[config.mk]
export PLATFORM = asap7
export DESIGN_NAME = wb_stage
export DESIGN_NICKNAME = d
export VERILOG_FILES = /design/src/rtl/wb_stage_pkg.sv /design/src/rtl/wb_stage_load_ext.sv /design/src/rtl/wb_stage.sv
export SDC_FILE = /design/constraint.sdc
export NUM_CORES = 1
export LEC_CHECK = 0
export BUFFER_PORTS_ARGS = -buffer_cell BUFx4_ASAP7_75t_R
export CORE_UTILIZATION = 50
export CORNER = TC
export CTS_CLUSTER_DIAMETER = 8
export CTS_CLUSTER_SIZE = 24
export DETAILED_ROUTE_END_ITERATION = 10
export PLACE_DENSITY_LB_ADDON = 0.25
export SYNTH_ARGS = -nofsm -noshare
export SYNTH_HDL_FRONTEND = slang
export SYNTH_SLANG_ARGS = --single-unit
[constraint.sdc]
# times in ps, capacitances in fF
create_clock -name clk -period 380 [get_ports clk]
set_input_delay 19 -clock clk [delete_from_list [all_inputs] [get_ports clk]]
set_output_delay 19 -clock clk [all_outputs]
set_load 3 [all_outputs]
[src/rtl/wb_stage_pkg.sv]
// Shared types and constants for the writeback stage.
// Carries the data/register bus widths and the load funct3 encodings.
package wb_stage_pkg;

    localparam int DATA_BUS = 32;
    localparam int REG_BUS  = 5;

    localparam logic [REG_BUS-1:0]  REG_X0    = '0;
    localparam logic [DATA_BUS-1:0] DATA_ZERO = '0;

    localparam logic [2:0] F3_LB  = 3'b000;
    localparam logic [2:0] F3_LH  = 3'b001;
    localparam logic [2:0] F3_LW  = 3'b010;
    localparam logic [2:0] F3_LBU = 3'b100;
    localparam logic [2:0] F3_LHU = 3'b101;

    typedef enum logic {
        S_IDLE,
        S_WAIT_LOAD
    } wb_state_e;

endpackage

[src/rtl/wb_stage_load_ext.sv]
// Load data alignment and sign/zero extension for the writeback stage.
// Unused funct3 codes fall back to a full-word load.
module wb_stage_load_ext
    import wb_stage_pkg::*;
#(
    parameter int XLEN = 32
) (
    input  logic [XLEN-1:0] rdata_i,
    input  logic [2:0]      funct3_i,
    input  logic [1:0]      addr_lo_i,
    output logic [XLEN-1:0] data_o
);

    logic [7:0]  byte_sel;
    logic [15:0] half_sel;

    always_comb begin
        byte_sel = rdata_i[7:0];
        case (addr_lo_i)
            2'd0:    byte_sel = rdata_i[7:0];
            2'd1:    byte_sel = rdata_i[15:8];
            2'd2:    byte_sel = rdata_i[23:16];
            default: byte_sel = rdata_i[31:24];
        endcase
        half_sel = addr_lo_i[1] ? rdata_i[31:16] : rdata_i[15:0];
    end

    always_comb begin
        data_o = rdata_i;
        unique case (funct3_i)
            F3_LB:   data_o = {{(XLEN-8){byte_sel[7]}}, byte_sel};
            F3_LBU:  data_o = {{(XLEN-8){1'b0}}, byte_sel};
            F3_LH:   data_o = {{(XLEN-16){half_sel[15]}}, half_sel};
            F3_LHU:  data_o = {{(XLEN-16){1'b0}}, half_sel};
            default: data_o = rdata_i;
        endcase
    end

endmodule

[src/rtl/wb_stage.sv]
// Writeback stage: retires MEM instructions into the register file.
// Define WB_INSTRET_EN to build the 64-bit retired-instruction counter.
module wb_stage
    import wb_stage_pkg::*;
#(
    parameter int XLEN   = DATA_BUS,
    parameter int REG_AW = REG_BUS
) (
    input  logic              clk,
    input  logic              rst,
    input  logic              mem_valid,
    output logic              mem_ready,
    input  logic [REG_AW-1:0] mem_rd,
    input  logic              mem_rd_wen,
    input  logic              mem_is_load,
    input  logic [2:0]        mem_funct3,
    input  logic [1:0]        mem_addr_lo,
    input  logic [XLEN-1:0]   mem_result,
    input  logic              dmem_rvalid,
    input  logic [XLEN-1:0]   dmem_rdata,
    output logic              wena,
    output logic [REG_AW-1:0] waddr,
    output logic [XLEN-1:0]   wdata,
    output logic              fwd_valid,
    output logic [REG_AW-1:0] fwd_rd,
    output logic [XLEN-1:0]   fwd_data,
    output logic [63:0]       instret
);

    wb_state_e         state_q, state_d;
    logic [REG_AW-1:0] ld_rd_q, ld_rd_d;
    logic              ld_wen_q, ld_wen_d;
    logic [2:0]        ld_f3_q, ld_f3_d;
    logic [1:0]        ld_lo_q, ld_lo_d;
    logic              wena_q, wena_d;
    logic [REG_AW-1:0] waddr_q, waddr_d;
    logic [XLEN-1:0]   wdata_q, wdata_d;
    logic              retire;
    logic [XLEN-1:0]   ld_data;

    wb_stage_load_ext #(
        .XLEN (XLEN)
    ) u_load_ext (
        .rdata_i   (dmem_rdata),
        .funct3_i  (ld_f3_q),
        .addr_lo_i (ld_lo_q),
        .data_o    (ld_data)
    );

    always_comb begin
        state_d   = state_q;
        ld_rd_d   = ld_rd_q;
        ld_wen_d  = ld_wen_q;
        ld_f3_d   = ld_f3_q;
        ld_lo_d   = ld_lo_q;
        wena_d    = 1'b0;
        waddr_d   = waddr_q;
        wdata_d   = wdata_q;
        retire    = 1'b0;
        mem_ready = 1'b0;
        unique case (state_q)
            S_IDLE: begin
                mem_ready = 1'b1;
                if (mem_valid && !mem_is_load) begin
                    retire = 1'b1;
                    // x0 and no-write ops retire but leave waddr/wdata untouched
                    if (mem_rd_wen && (mem_rd != '0)) begin
                        wena_d  = 1'b1;
                        waddr_d = mem_rd;
                        wdata_d = mem_result;
                    end
                end else if (mem_valid) begin
                    ld_rd_d  = mem_rd;
                    ld_wen_d = mem_rd_wen;
                    ld_f3_d  = mem_funct3;
                    ld_lo_d  = mem_addr_lo;
                    state_d  = S_WAIT_LOAD;
                end
            end
            S_WAIT_LOAD: begin
                if (dmem_rvalid) begin
                    retire  = 1'b1;
                    state_d = S_IDLE;
                    if (ld_wen_q && (ld_rd_q != '0)) begin
                        wena_d  = 1'b1;
                        waddr_d = ld_rd_q;
                        wdata_d = ld_data;
                    end
                end
            end
            default: state_d = S_IDLE;
        endcase
    end

    always_ff @(posedge clk) begin
        if (rst) begin
            state_q  <= S_IDLE;
            ld_rd_q  <= '0;
            ld_wen_q <= 1'b0;
            ld_f3_q  <= '0;
            ld_lo_q  <= '0;
            wena_q   <= 1'b0;
            waddr_q  <= '0;
            wdata_q  <= '0;
        end else begin
            state_q  <= state_d;
            ld_rd_q  <= ld_rd_d;
            ld_wen_q <= ld_wen_d;
            ld_f3_q  <= ld_f3_d;
            ld_lo_q  <= ld_lo_d;
            wena_q   <= wena_d;
            waddr_q  <= waddr_d;
            wdata_q  <= wdata_d;
        end
    end

`ifdef WB_INSTRET_EN
    logic [63:0] instret_q;

    always_ff @(posedge clk) begin
        if (rst) begin
            instret_q <= '0;
        end else if (retire) begin
            instret_q <= instret_q + 64'd1;
        end
    end

    assign instret = instret_q;
`else
    logic unused_retire;
    assign unused_retire = retire;
    assign instret       = '0;
`endif

    assign wena      = wena_q;
    assign waddr     = waddr_q;
    assign wdata     = wdata_q;
    assign fwd_valid = wena_q;
    assign fwd_rd    = waddr_q;
    assign fwd_data  = wdata_q;

endmodule
Word-level counts from Yosys, hierarchy flattened --
Index checks and enable logic that the tools add are counted.
Storage, ports and cells: register bits 50, bits of input ports 80, output and inout bits 141, logic and storage cells 52
Cells by class: equality and inequality tests 9, muxes and demuxes 23, bitwise logic cells 2, reduce and logical (&&, ||, !) cells 10
Operators with widths (count):
- 2-to-1 mux 32 bit | 4
- one-hot mux 32 bit (4 select lines) | 1
- one-hot mux 32 bit (2 select lines) | 1
- one-hot mux 8 bit (3 select lines) | 1
- 2-to-1 mux 5 bit | 4
- 2-to-1 mux 16 bit | 1
- one-hot mux 5 bit (2 select lines) | 1
- nonzero test 5 bit | 2
- 2-to-1 mux 1 bit | 8
- == test 3 bit, second input constant | 2
- != test 2 bit, second input constant | 3
- one-hot mux 1 bit (2 select lines) | 2
- AND reduction 4 bit | 1
- == test 3 x 1 -> 1 bit, second input constant | 1
- logical AND 1 bit | 3
- zero test 3 bit | 1
- AND reduction 3 bit | 1
- == test 2 x 1 -> 1 bit, second input constant | 1
- == test 2 bit, second input constant | 1
- zero test 2 bit | 1
- != test 2 x 1 -> 1 bit, second input constant | 1
- NOT 1 bit | 2
- zero test 1 bit | 1

Longest topological paths before layout --
Gate-level depths: netlist (run 1).
depth in word-level cells 6, mapped depth 8, mapped depth without buffers 5

Cells and area by module --
From an unflattened synthesis (run 1), not the netlist that was laid out.
Unflattened totals: cell total of the unflattened synthesis 563, area total of the unflattened synthesis 60.740 um^2
By module, submodules not included:
- wb_stage | times used 1, cells each 449, area each 47.852 um^2, seq. area each 14.580 um^2
- wb_stage_load_ext | times used 1, cells each 114, area each 12.889 um^2, seq. area each 0.000 um^2

Worst setup path before layout (run 1) --
No wires, ideal clock.
path kind reg2reg, from reg state_q, to reg wdata_q[16], in the netlist fwd_data[16], library setup time 21.5 ps, arrival time 251.5 ps, data required time 358.5 ps, setup slack 107.0 ps, cell stages (with the launch flop) 8, buffers on the path 2, clock period less this slack 273.0 ps, cell sequence DFFHQNx1 > AND2x4 > AND4x1 > OA21x2 > BUFx3 > BUFx3 > OAI21x1 > OAI22x1
On the way: word-level cells in the longest chain between the ends 3, elaborated cells between the ends (all ways) 7, those cells by class eq/ne (4); mux (1); bitwise (1); reduce/logical (1)
Ends and longest elaborated chain:
- start: declaration | RTL line wb_stage.sv:30 | wb_state_e state_q, state_d;
- start signal: assignment | RTL line wb_stage.sv:106 | state_q <= state_d;
- NOT 1 bit (no source line)
- != test 2 bit (no source line)
- AND reduction 4 bit (no source line)
- end signal: assignment | RTL line wb_stage.sv:113 | wdata_q <= wdata_d;
- end: declaration | RTL line wb_stage.sv:37 | logic [XLEN-1:0] wdata_q, wdata_d;
Several ways; a longest one is shown, not always the timed one. A chain may end at the register's enable or synchronous reset.

Worst setup path after layout (run 1) --
from reg ld_lo_q[1], to reg wdata_q[7], in the netlist fwd_data[7]
On the way: word-level cells in the longest chain between the ends 6, elaborated cells between the ends (all ways) 9, those cells by class eq/ne (2); mux (6); reduce/logical (1)
Ends and longest elaborated chain:
- start: declaration | RTL line wb_stage.sv:34 | logic [1:0] ld_lo_q, ld_lo_d;
- start signal: assignment | RTL line wb_stage.sv:110 | ld_lo_q <= ld_lo_d;
- == test 2 bit, or another cell as far along | RTL line wb_stage_load_ext.sv:19 | case (addr_lo_i)
- one-hot mux 8 bit (3 select lines) | RTL line wb_stage_load_ext.sv:19
- one-hot mux 32 bit (4 select lines) (*) | RTL line wb_stage_load_ext.sv:30 | unique case (funct3_i)
- 2-to-1 mux 32 bit (*) | RTL line wb_stage.sv:84 | if (ld_wen_q && (ld_rd_q != '0)) begin
- 2-to-1 mux 32 bit (*) | RTL line wb_stage.sv:81 | if (dmem_rvalid) begin
- one-hot mux 32 bit (2 select lines) (*) | RTL line wb_stage.sv:61 | unique case (state_q)
Mark *: on every way between the ends. The rest lies on a longest branch, timed or not. The select of a mux whose other input is x is not followed.

==> qor.csv, run 1 <==
metric,value,unit
antenna_cells,0,
start_util,51.67,%
final_common_cell,BUFx4,
synth_area,52.68,sq um
cts_root_buf,BUFx2,
pwr-share-seq,42.3,%
io_pins,221,
tightest_slew,153.0,ps
fin_area,68.26,sq um
wl_per_cell,1.947,um
setup_tns,0,ps
place_area,64.36,sq um
yosys_register_bits,50,
dp.cells,635,
busiest_layer,M2,
layout_common_cells,"156 x BUFx4, 64 x TIELOx1, 49 x DFFHQNx1",
grt.m3_usage,20.31,%
postCtsResizedCells,0,
die_h,12.26,um
slew_violations,0,
die_w,12.26,um
status,finished clean,
clk_pin_slew,46,ps
critPathCaptureType,register,
place_ws,51.12,ps
drc_errors,0,
core,102.0,sq um
grt_pass1_vias,4290,
synth_cells,466,
use_m4,4.095,%
max_freq,3008,MHz
path_class,register to register,
setup_ws,47.51,ps
ant_nets,0,
crit_fanout,25,
critPathRequiredTime,442,ps
cap_violations,0,
hold_viol,0,
layout-drive-gt1-share,44.68,%
routabilityCongestion,0.5612,
grt_pass1_wl,2.004,mm
drt_wl_total,1.334,mm
pwr-share-comb,36.2,%
htree_levels,2,
p_int,273.3,uW
clock_sinks,50,
cts_buffers,5,
num_rows,37,
cts_max_path_buffers,2,
viasPerCell,6.582,
tritoncts,done,
power.density,5974,nW/um^2
yosysWarnings,1,
startpoint_type,register,
vias,4509,
cellLeakagePower,0.06497,uW
p_sw,134.4,uW
yosysUniqueCellTypes,30,
dr.pass1.iters,4,
hpwl,1.050,mm
ys_seq_area_share,27.68,%
finalCritPeriodShare,87.50,%
fin_crit,332.5,ps
grt_max_degree,38,
slew_headroom,52.18,%
grt_overflow_total,0,
die-area,150.4,sq um
synth_area_per_cell,0.1130,sq um
setup_viol,0,
portBuffers,156,
holdWs,2.228,ps
clkPwrFrac,21.6,%
swShare,32.96,%
min_path_type,primary input to register,
fin_cells,685,
ir_drop,2.943,mV
synthToLayoutAreaGrowth,29.59,%
grt_use_m2,21.34,%
nNetsFinal,690,
rsz0062_at_grt,false,
drtIter0Drc,166,
cp.arrival,394,ps
insertion_delay,59,ps
grtUsageTotal,10.31,%
skew,6.539,ps
-- per-stage QoR --
step	util, %	power (uW)
after floorplan	-	288.6
after global placement	63.12	318.3
after detailed placement	63.12	319.0
after CTS	66.52	407.4
after global routing	66.95	419.6
final	66.95	407.8
-- timing repair --
action | in CTS | in global routing
setup buffers | 0 | 0
setup endpoints to repair | 0 | 0
hold buffers | 36 | 6
hold endpoints to repair | 34 | 6
-- path summary, 6_finish.rpt --
path | slack (ps) | to | startpoint | cells after the start
min | 2 | fwd_data[24] | mem_result[24] | 4
max | 48 | fwd_data[7] | ld_lo_q[1] | 5
min reg2reg | 51 | fwd_data[17] | fwd_data[17] | 1
max reg2reg | 48 | fwd_data[7] | ld_lo_q[1] | 5
-- registers in the layout (all words and copies together) (netlist names) --
| name | flops |
|---|---|
| ld_rd_q | 5 |
| ld_f3_q | 3 |
| fwd_valid | 1 |
| fwd_data | 32 |
| ld_wen_q | 1 |
| ld_lo_q | 2 |
| fwd_rd | 5 |
| state_q | 1 |
-- layer usage --
metal	wire length, um	share of wire, %
M4	176	13
M5	106	7.9
M2	435	33
M6	0	0
M7	0	0
M3	614	46
-- power groups by stage --
stage | Combinational [uW] | Sequential, uW | Clock (uW)
2_1_floorplan | 111 | 178 | 0
3_3_place_gp | 139 | 179 | 0
3_5_place_dp | 139 | 180 | 0
4_1_cts | 146 | 172 | 88.9
5_1_grt | 154 | 173 | 93.1
6_report | 147 | 172 | 87.9
-- kinds of logic (layout without fill, tap and decap cells) --
kind of cell | Yosys count | count (layout) | share of synthesized area (%)
compound gates | 159 | 159 | 36.17
buf+inv | 183 | 265 | 23.39
flops | 50 | 50 | 27.68
other cells | 1 | 64 | 0.08303
simple gates | 73 | 73 | 12.68
-- worst max-delay path: stages (launching register included) --
cell,delay [ps]
DFFHQNx1,109
INVx4,30
AND2x4,34
AO32x2,78
OR4x1,50
AO32x1,32
-- synthesized netlist by cell type --
master	count	area [sq um]
OR4x1	5	0.5103
BUFx4f	1	0.1166
DFFHQNx1	50	14.58
NOR2x1	9	0.7873
BUFx3	8	0.6998
OR2x2	15	1.312
OAI21x1	18	2.100
OA21x2	9	0.9185
TIELOx1	1	0.04374
AND2x2	13	1.137
OAI22x1	18	2.624
BUFx2	121	8.821
AND4x1	5	0.5103
OR5x1	1	0.1166
INVx2	1	0.05832
AO22x1	5	0.6561
AOI211x1	19	3.324
AND3x1	5	0.4374
NAND2x1	14	1.225
OA211x2	14	1.633
AO32x1	16	1.866
BUFx6f	3	0.4374
AO21x1	48	4.199
AO32x2	1	0.1312
AO221x1	10	1.458
INVx1	48	2.100
AND2x4	2	0.2916
OA22x2	1	0.1458
OR3x1	4	0.3499
INVx4	1	0.08748
-- cell type report --
| class | instances | area [sq um] |
|---|---|---|
| timing repair buffer | 207 | 19.89 |
| inverter | 50 | 2.245 |
| tie | 64 | 2.799 |
| tap | 74 | 2.158 |
| clock inverter | 1 | 0.07290 |
| multi-input combinational | 232 | 25.73 |
| fill | 595 | 33.69 |
| sequential | 50 | 14.59 |
| clock buffer | 7 | 0.7727 |
No activity file was read; power rests on OpenSTA's default activity.
==> run 2: changes to the inputs <==
CELL_PAD_IN_SITES_DETAIL_PLACEMENT = 1   (was not set)
CELL_PAD_IN_SITES_GLOBAL_PLACEMENT = 1   (was not set)
CORE_UTILIZATION = 37   (was 50)
==> qor.csv, run 2 (same netlist as run 1, synthesis figures left out) <==
metric,value,unit,change
status,finished clean,,
clk_pin_slew,31,ps,-15 ps
layout-drive-gt1-share,44.59,%,-0.091 points
rr_endpoint,fwd_data[13],,
setup_tns,0,ps,unchanged
grt_overflow_total,0,,unchanged
die_w,13.93,um,+14%
io_pins,221,,unchanged
tightest_slew,150.8,ps,-2.272 ps
min_from,mem_result[25],,
power,428.4,uW,+5.1%
routabilityCongestion,0.5683,,+1.3%
fin_crit,307.3,ps,-25.15 ps
die-area,194.1,sq um,+29%
hpwl,1.195,mm,+14%
synthToLayoutAreaGrowth,30.75,%,
rsz0062_at_grt,false,,
grtUsageTotal,9.226,%,-1.1 points
cp_slowest_cell,DFFHQNx2,,
cap_violations,0,,unchanged
regToRegStartpoint,state_q,,
postCtsResizedCells,0,,unchanged
path_cells,BUFx3 -> INVx1 -> BUFx6f -> OR2x2 -> AO32x1,,
fillers,1019,,+71%
nNetsFinal,689,,-0.14%
crit_buf_inv,3,,+2
drt_wl_total,1.522,mm,+14%
viasPerCell,6.464,,-1.8%
slew_violations,0,,unchanged
worst-r2r-cell-count,5,,unchanged
power.density,6220,nW/um^2,+4.1%
hold_viol,0,,unchanged
grt_pass1_vias,4401,,+2.6%
ctsHoldBuffers,30,,-17%
cp.arrival,354,ps,-40 ps
critPathCaptureType,register,,
critPathTopFamily,buffers and inverters,,
portBuffers,156,,unchanged
cts_buffers,5,,unchanged
die_h,13.93,um,+14%
cts_max_path_buffers,2,,unchanged
crit_fanout,39,,+56%
grt_max_degree,40,,+5.3%
grt_pass1_wl,2.269,mm,+13%
cellLeakagePower,0.06572,uW,+1.2%
cts_setup_buffers,0,,unchanged
ir_drop,2.113,mV,-28%
setup_viol,0,,unchanged
num_rows,43,,+16%
min_to,fwd_data[25],,
core,137.9,sq um,+35%
min_path_type,primary input to register,,
dr.pass1.iters,4,,unchanged
antenna_cells,0,,unchanged
slew_headroom,52.89,%,+0.71 points
cp.depth,5,,unchanged
insertion_delay,60,ps,about the same
largest_register_ff_count,32,,unchanged
drtIter0Drc,89,,-46%
wl_per_cell,2.187,um,+12%
max_freq,3254,MHz,+8.2%
start_util,38.19,%,-13 points
tritoncts,done,,
layout_common_cells,"161 x BUFx4, 64 x TIELOx1, 49 x DFFHQNx1",,
startpoint_type,register,,
drc_errors,0,,unchanged
holdPathStages,4,,unchanged
crit_start,state_q,,
rrSetupSlack,73,ps,+25 ps
critPathRequiredTime,427,ps,-15 ps
vias,4499,,-0.22%
path_class,register to register,,
skew,4.631,ps,-1.907 ps
cts_root_buf,BUFx4,,
slowest_delay,91,ps,-19 ps
finalCritPeriodShare,80.88,%,-6.6 points
ant_nets,0,,unchanged
final_common_cell,BUFx4,,
clock_sinks,50,,unchanged
htree_levels,2,,unchanged
-- run 2: cell types whose count changed in the layout (fill, tap and decap cells not counted), sizes merged --
cell and change:
BUF -1
-- run 2: area by class of cell --
cell class,instances,area [sq um],area share [%]
inverter,50,2.245,3.260
clock inverter,1,0.07290,0.1058
clock buffer,7,1.021,1.482
sequential,50,14.59,21.19
tap,86,2.508,3.641
tie,64,2.799,4.064
multi-input combinational,232,25.73,37.36
timing repair buffer,206,19.90,28.90
-- run 2: stage by stage --
stage / utilization (%) / hold WS, ps / cell area (sq um) / setup slack (ps) / cells
finish: 49.94 / 2.883 / 68.88 / 72.67 / 696
global placement: 47.08 / 41.52 / 64.94 / 80.34 / 649
CTS: 49.46 / 0.3555 / 68.22 / 72.88 / 687
floorplan: - / 14.69 / 55.43 / 107.0 / 529
detailed placement: 47.08 / 41.52 / 64.94 / 76.26 / 649
global route: 49.94 / 0.2803 / 68.88 / 63.21 / 696
-- run 2: worst register-to-register path: stages (launching register included) --
cell      delay [ps]
DFFHQNx2          91
BUFx3             56
INVx1             41
BUFx6f            33
OR2x2             51
AO32x1            23
-- run 2: worst max path at each step --
stage | to | slack [ps]
floorplan | fwd_data[16] | 107
global placement | fwd_data[1] | 80
detailed placement | fwd_data[1] | 76
CTS | fwd_data[1] | 73
global route | fwd_data[12] | 63
finish | fwd_data[13] | 73
-- run 2: routing by layer --
| layer | global-route usage [%] | vias up | wire length, um |
|---|---|---|---|
| M1 | - | 1737 | - |
| M2 | 19.44 | 2298 | 547 |
| M3 | 18.19 | 338 | 720 |
| M4 | 3.262 | 124 | 144 |
| M5 | 4.195 | 2 | 110 |
| M6 | 0 | 0 | 0 |
| M7 | 0 | - | 0 |
-- run 2: where the power goes --
group,switching (uW),internal [uW]
Clock,53.0,53.8
Sequential,6.83,166
Combinational,77.6,71.3
Total,137,291
==> run 3: changes to the inputs <==
ABC_AREA = 1   (was not set)
CORE_UTILIZATION = 32   (was 37)
clock period = 270 ps   (was 380 ps; I/O delays follow)
==> qor.csv, run 3 <==
metric,value,unit,change
tritoncts,done,,
rsz0062_at_grt,true,,
finalCritPeriodShare,95.68,%,+15 points
wl_m4,140,um,-2.8%
grt_use_m2,16.56,%,-2.9 points
yosys_register_bits,50,,unchanged
synth_area_per_cell,0.1077,sq um,-4.8%
crit_fanout,16,,-59%
critPathRequiredTime,319,ps,-108 ps
synth_comb_area_leader,simple AND/OR/NAND/NOR gates,,
worst-r2r-cell-count,7,,+2
synth_xor_area_share,0,%,unchanged
synthAdderAreaFrac,0,%,unchanged
drtIter0Drc,53,,-40%
skew,3.323,ps,-1.308 ps
min_path_type,primary input to register,,
hpwl,1.428,mm,+20%
clk_pin_slew,29,ps,-2 ps
layout-drive-gt1-share,37.58,%,-7.0 points
yosysWarnings,1,,unchanged
synthToLayoutAreaGrowth,27.77,%,
yosys_most_used_dff,DFFHQNx1,,
grt_pass1_wl,2.602,mm,+15%
fillers,1352,,+33%
cts_root_buf,BUFx4,,
grtUsageTotal,7.896,%,-1.3 points
portBuffers,156,,unchanged
slew_headroom,64.67,%,+12 points
max_freq,3871,MHz,+19%
grt_pass1_vias,5152,,+17%
synth_most_common_cell,BUFx2,,
synth_area_leaders,"DFFHQNx1 23%, NAND2x1 14%, BUFx2 14%",,
antenna_cells,0,,unchanged
async_flop_share,0,%,unchanged
drt_wl_total,1.680,mm,+10%
tightest_slew,113.1,ps,-37.70 ps
rr_endpoint,fwd_data[16],,
slew_violations,0,,unchanged
clock_sinks,50,,unchanged
ant_nets,0,,unchanged
cts_max_path_buffers,2,,unchanged
status,finished clean,,
start_util,32.86,%,-5.3 points
io_pins,221,,unchanged
grt_overflow_total,0,,unchanged
rrSetupSlack,12,ps,-61 ps
cts_buffers,5,,unchanged
drc_errors,0,,unchanged
die_h,16.09,um,+15%
power.density,7569,nW/um^2,+22%
die_w,16.09,um,+15%
num_rows,51,,+19%
hold_viol,0,,unchanged
nNetsFinal,832,,+21%
setup_viol,0,,unchanged
startpoint_type,register,,
htree_levels,2,,unchanged
fin_crit,258.3,ps,-49.00 ps
m3WireLength,782,um,+8.6%
routabilityCongestion,0.5710,,+0.48%
holdPathStages,4,,unchanged
cellLeakagePower,0.07654,uW,+16%
drt-m2-wl,637,um,+16%
yosys.area.top_type,DFFHQNx1,,
synth_cells,590,,+27%
viasPerCell,5.873,,-9.2%
core,193.3,sq um,+40%
grt.m3_usage,15.59,%,-2.6 points
ys_seq_area_share,22.95,%,-4.7 points
min_to,fwd_data[17],,
use_m4,2.952,%,-0.31 points
vias,5021,,+12%
critPathCaptureType,register,,
synthSimpleGateAreaFrac,31.35,%,+19 points
fin_area,81.17,sq um,+18%
busiest_layer,M2,,
cap_violations,0,,unchanged
wl_per_cell,1.965,um,-10%
min_from,mem_result[17],,
layout_common_cells,"161 x BUFx4, 99 x NAND2x1, 65 x INVx1",,
final_common_cell,BUFx4,,
synth-compound-area-share,24.03,%,-12 points
place_area,77.20,sq um,+19%
synth_commonest_cells,"118 x BUFx2, 99 x NAND2x1, 65 x INVx1",,
grt_max_degree,34,,-15%
yosysUniqueCellTypes,24,,-20%
die-area,258.9,sq um,+33%
setup_tns,0,ps,unchanged
holdWs,2.480,ps,-0.4030 ps
regToRegStartpoint,ld_lo_q[1],,
synth_top_area_share,22.95,%,-4.7 points
dr.pass1.iters,2,,-2
ir_drop,2.130,mV,+0.77%
synth_area,63.53,sq um,+21%
largest_register_ff_count,32,,unchanged
cp.arrival,307,ps,-47 ps
path_class,register to register,,
insertion_delay,60,ps,about the same
run 3: report_power, final:
part	internal (uW)	switching [uW]
Sequential	233	7.69
Clock	42.6	72.3
Combinational	111	148
run 3: cells by family (layout without fill, tap and decap cells):
| logic type | after synthesis | in the layout |
|---|---|---|
| other | 1 | 64 |
| and+or+nand+nor | 195 | 195 |
| AOI/OAI and AO/OA | 141 | 141 |
| buffers and inverters | 203 | 303 |
| DFF | 50 | 50 |
run 3: routing by layer:
metal | part of all wire (%) | up-vias
M7 | 0 | -
M6 | 0 | 0
M5 | 7.1 | 0
M4 | 8.3 | 128
M3 | 47 | 301
M2 | 38 | 2587
M1 | - | 2005
run 3: final cells by class:
class | instances | area, sq um | share of cell area [%]
clock buffers | 7 | 0.6561 | 0.8083
clock inverters | 1 | 0.07290 | 0.08981
inverters | 71 | 3.222 | 3.970
multi-input cells | 336 | 35.18 | 43.34
flip-flops and latches | 50 | 14.62 | 18.02
well taps | 102 | 2.974 | 3.664
tie cells | 64 | 2.799 | 3.449
repair buffers | 224 | 21.64 | 26.66
run 3: how the worst max path moves through the flow:
stage | cells past startpoint | from | to
5_1_grt | 7 | ld_lo_q[1] | fwd_data[25]
6_report | 7 | ld_lo_q[1] | fwd_data[16]
3_5_place_dp | 8 | ld_lo_q[1] | fwd_data[28]
3_3_place_gp | 8 | ld_lo_q[1] | fwd_data[29]
2_1_floorplan | 9 | state_q | fwd_data[14]
4_1_cts | 8 | ld_lo_q[1] | fwd_data[28]
run 3: critical path: stages, from the launching register on:
cell and delay, ps:
DFFHQNx2 78, INVx2 29, NAND2x1 14, NAND2x1 17
AND3x1 31, BUFx6f 30, NOR3x1 24, OAI21x1 15
run 3: per-stage QoR:
step	utilization (%)	instances	total power, uW	setup slack (ps)
floorplan	-	653	443.8	0.1048
global placement	39.93	803	497.4	7.224
detailed placement	39.93	803	499.3	2.337
CTS	41.97	855	620.0	2.747
global route	41.98	855	636.6	-0.5939
finish	41.98	855	614.4	11.67
run 3: what timing repair did:
| action | CTS | global route |
|---|---|---|
| gates resized for setup | 0 | 2 |
| hold endpoints to repair | 30 | 0 |
| endpoints found under the setup margin | 0 | 20 |
| setup buffers | 0 | 0 |
| hold buffers | 44 | 0 |
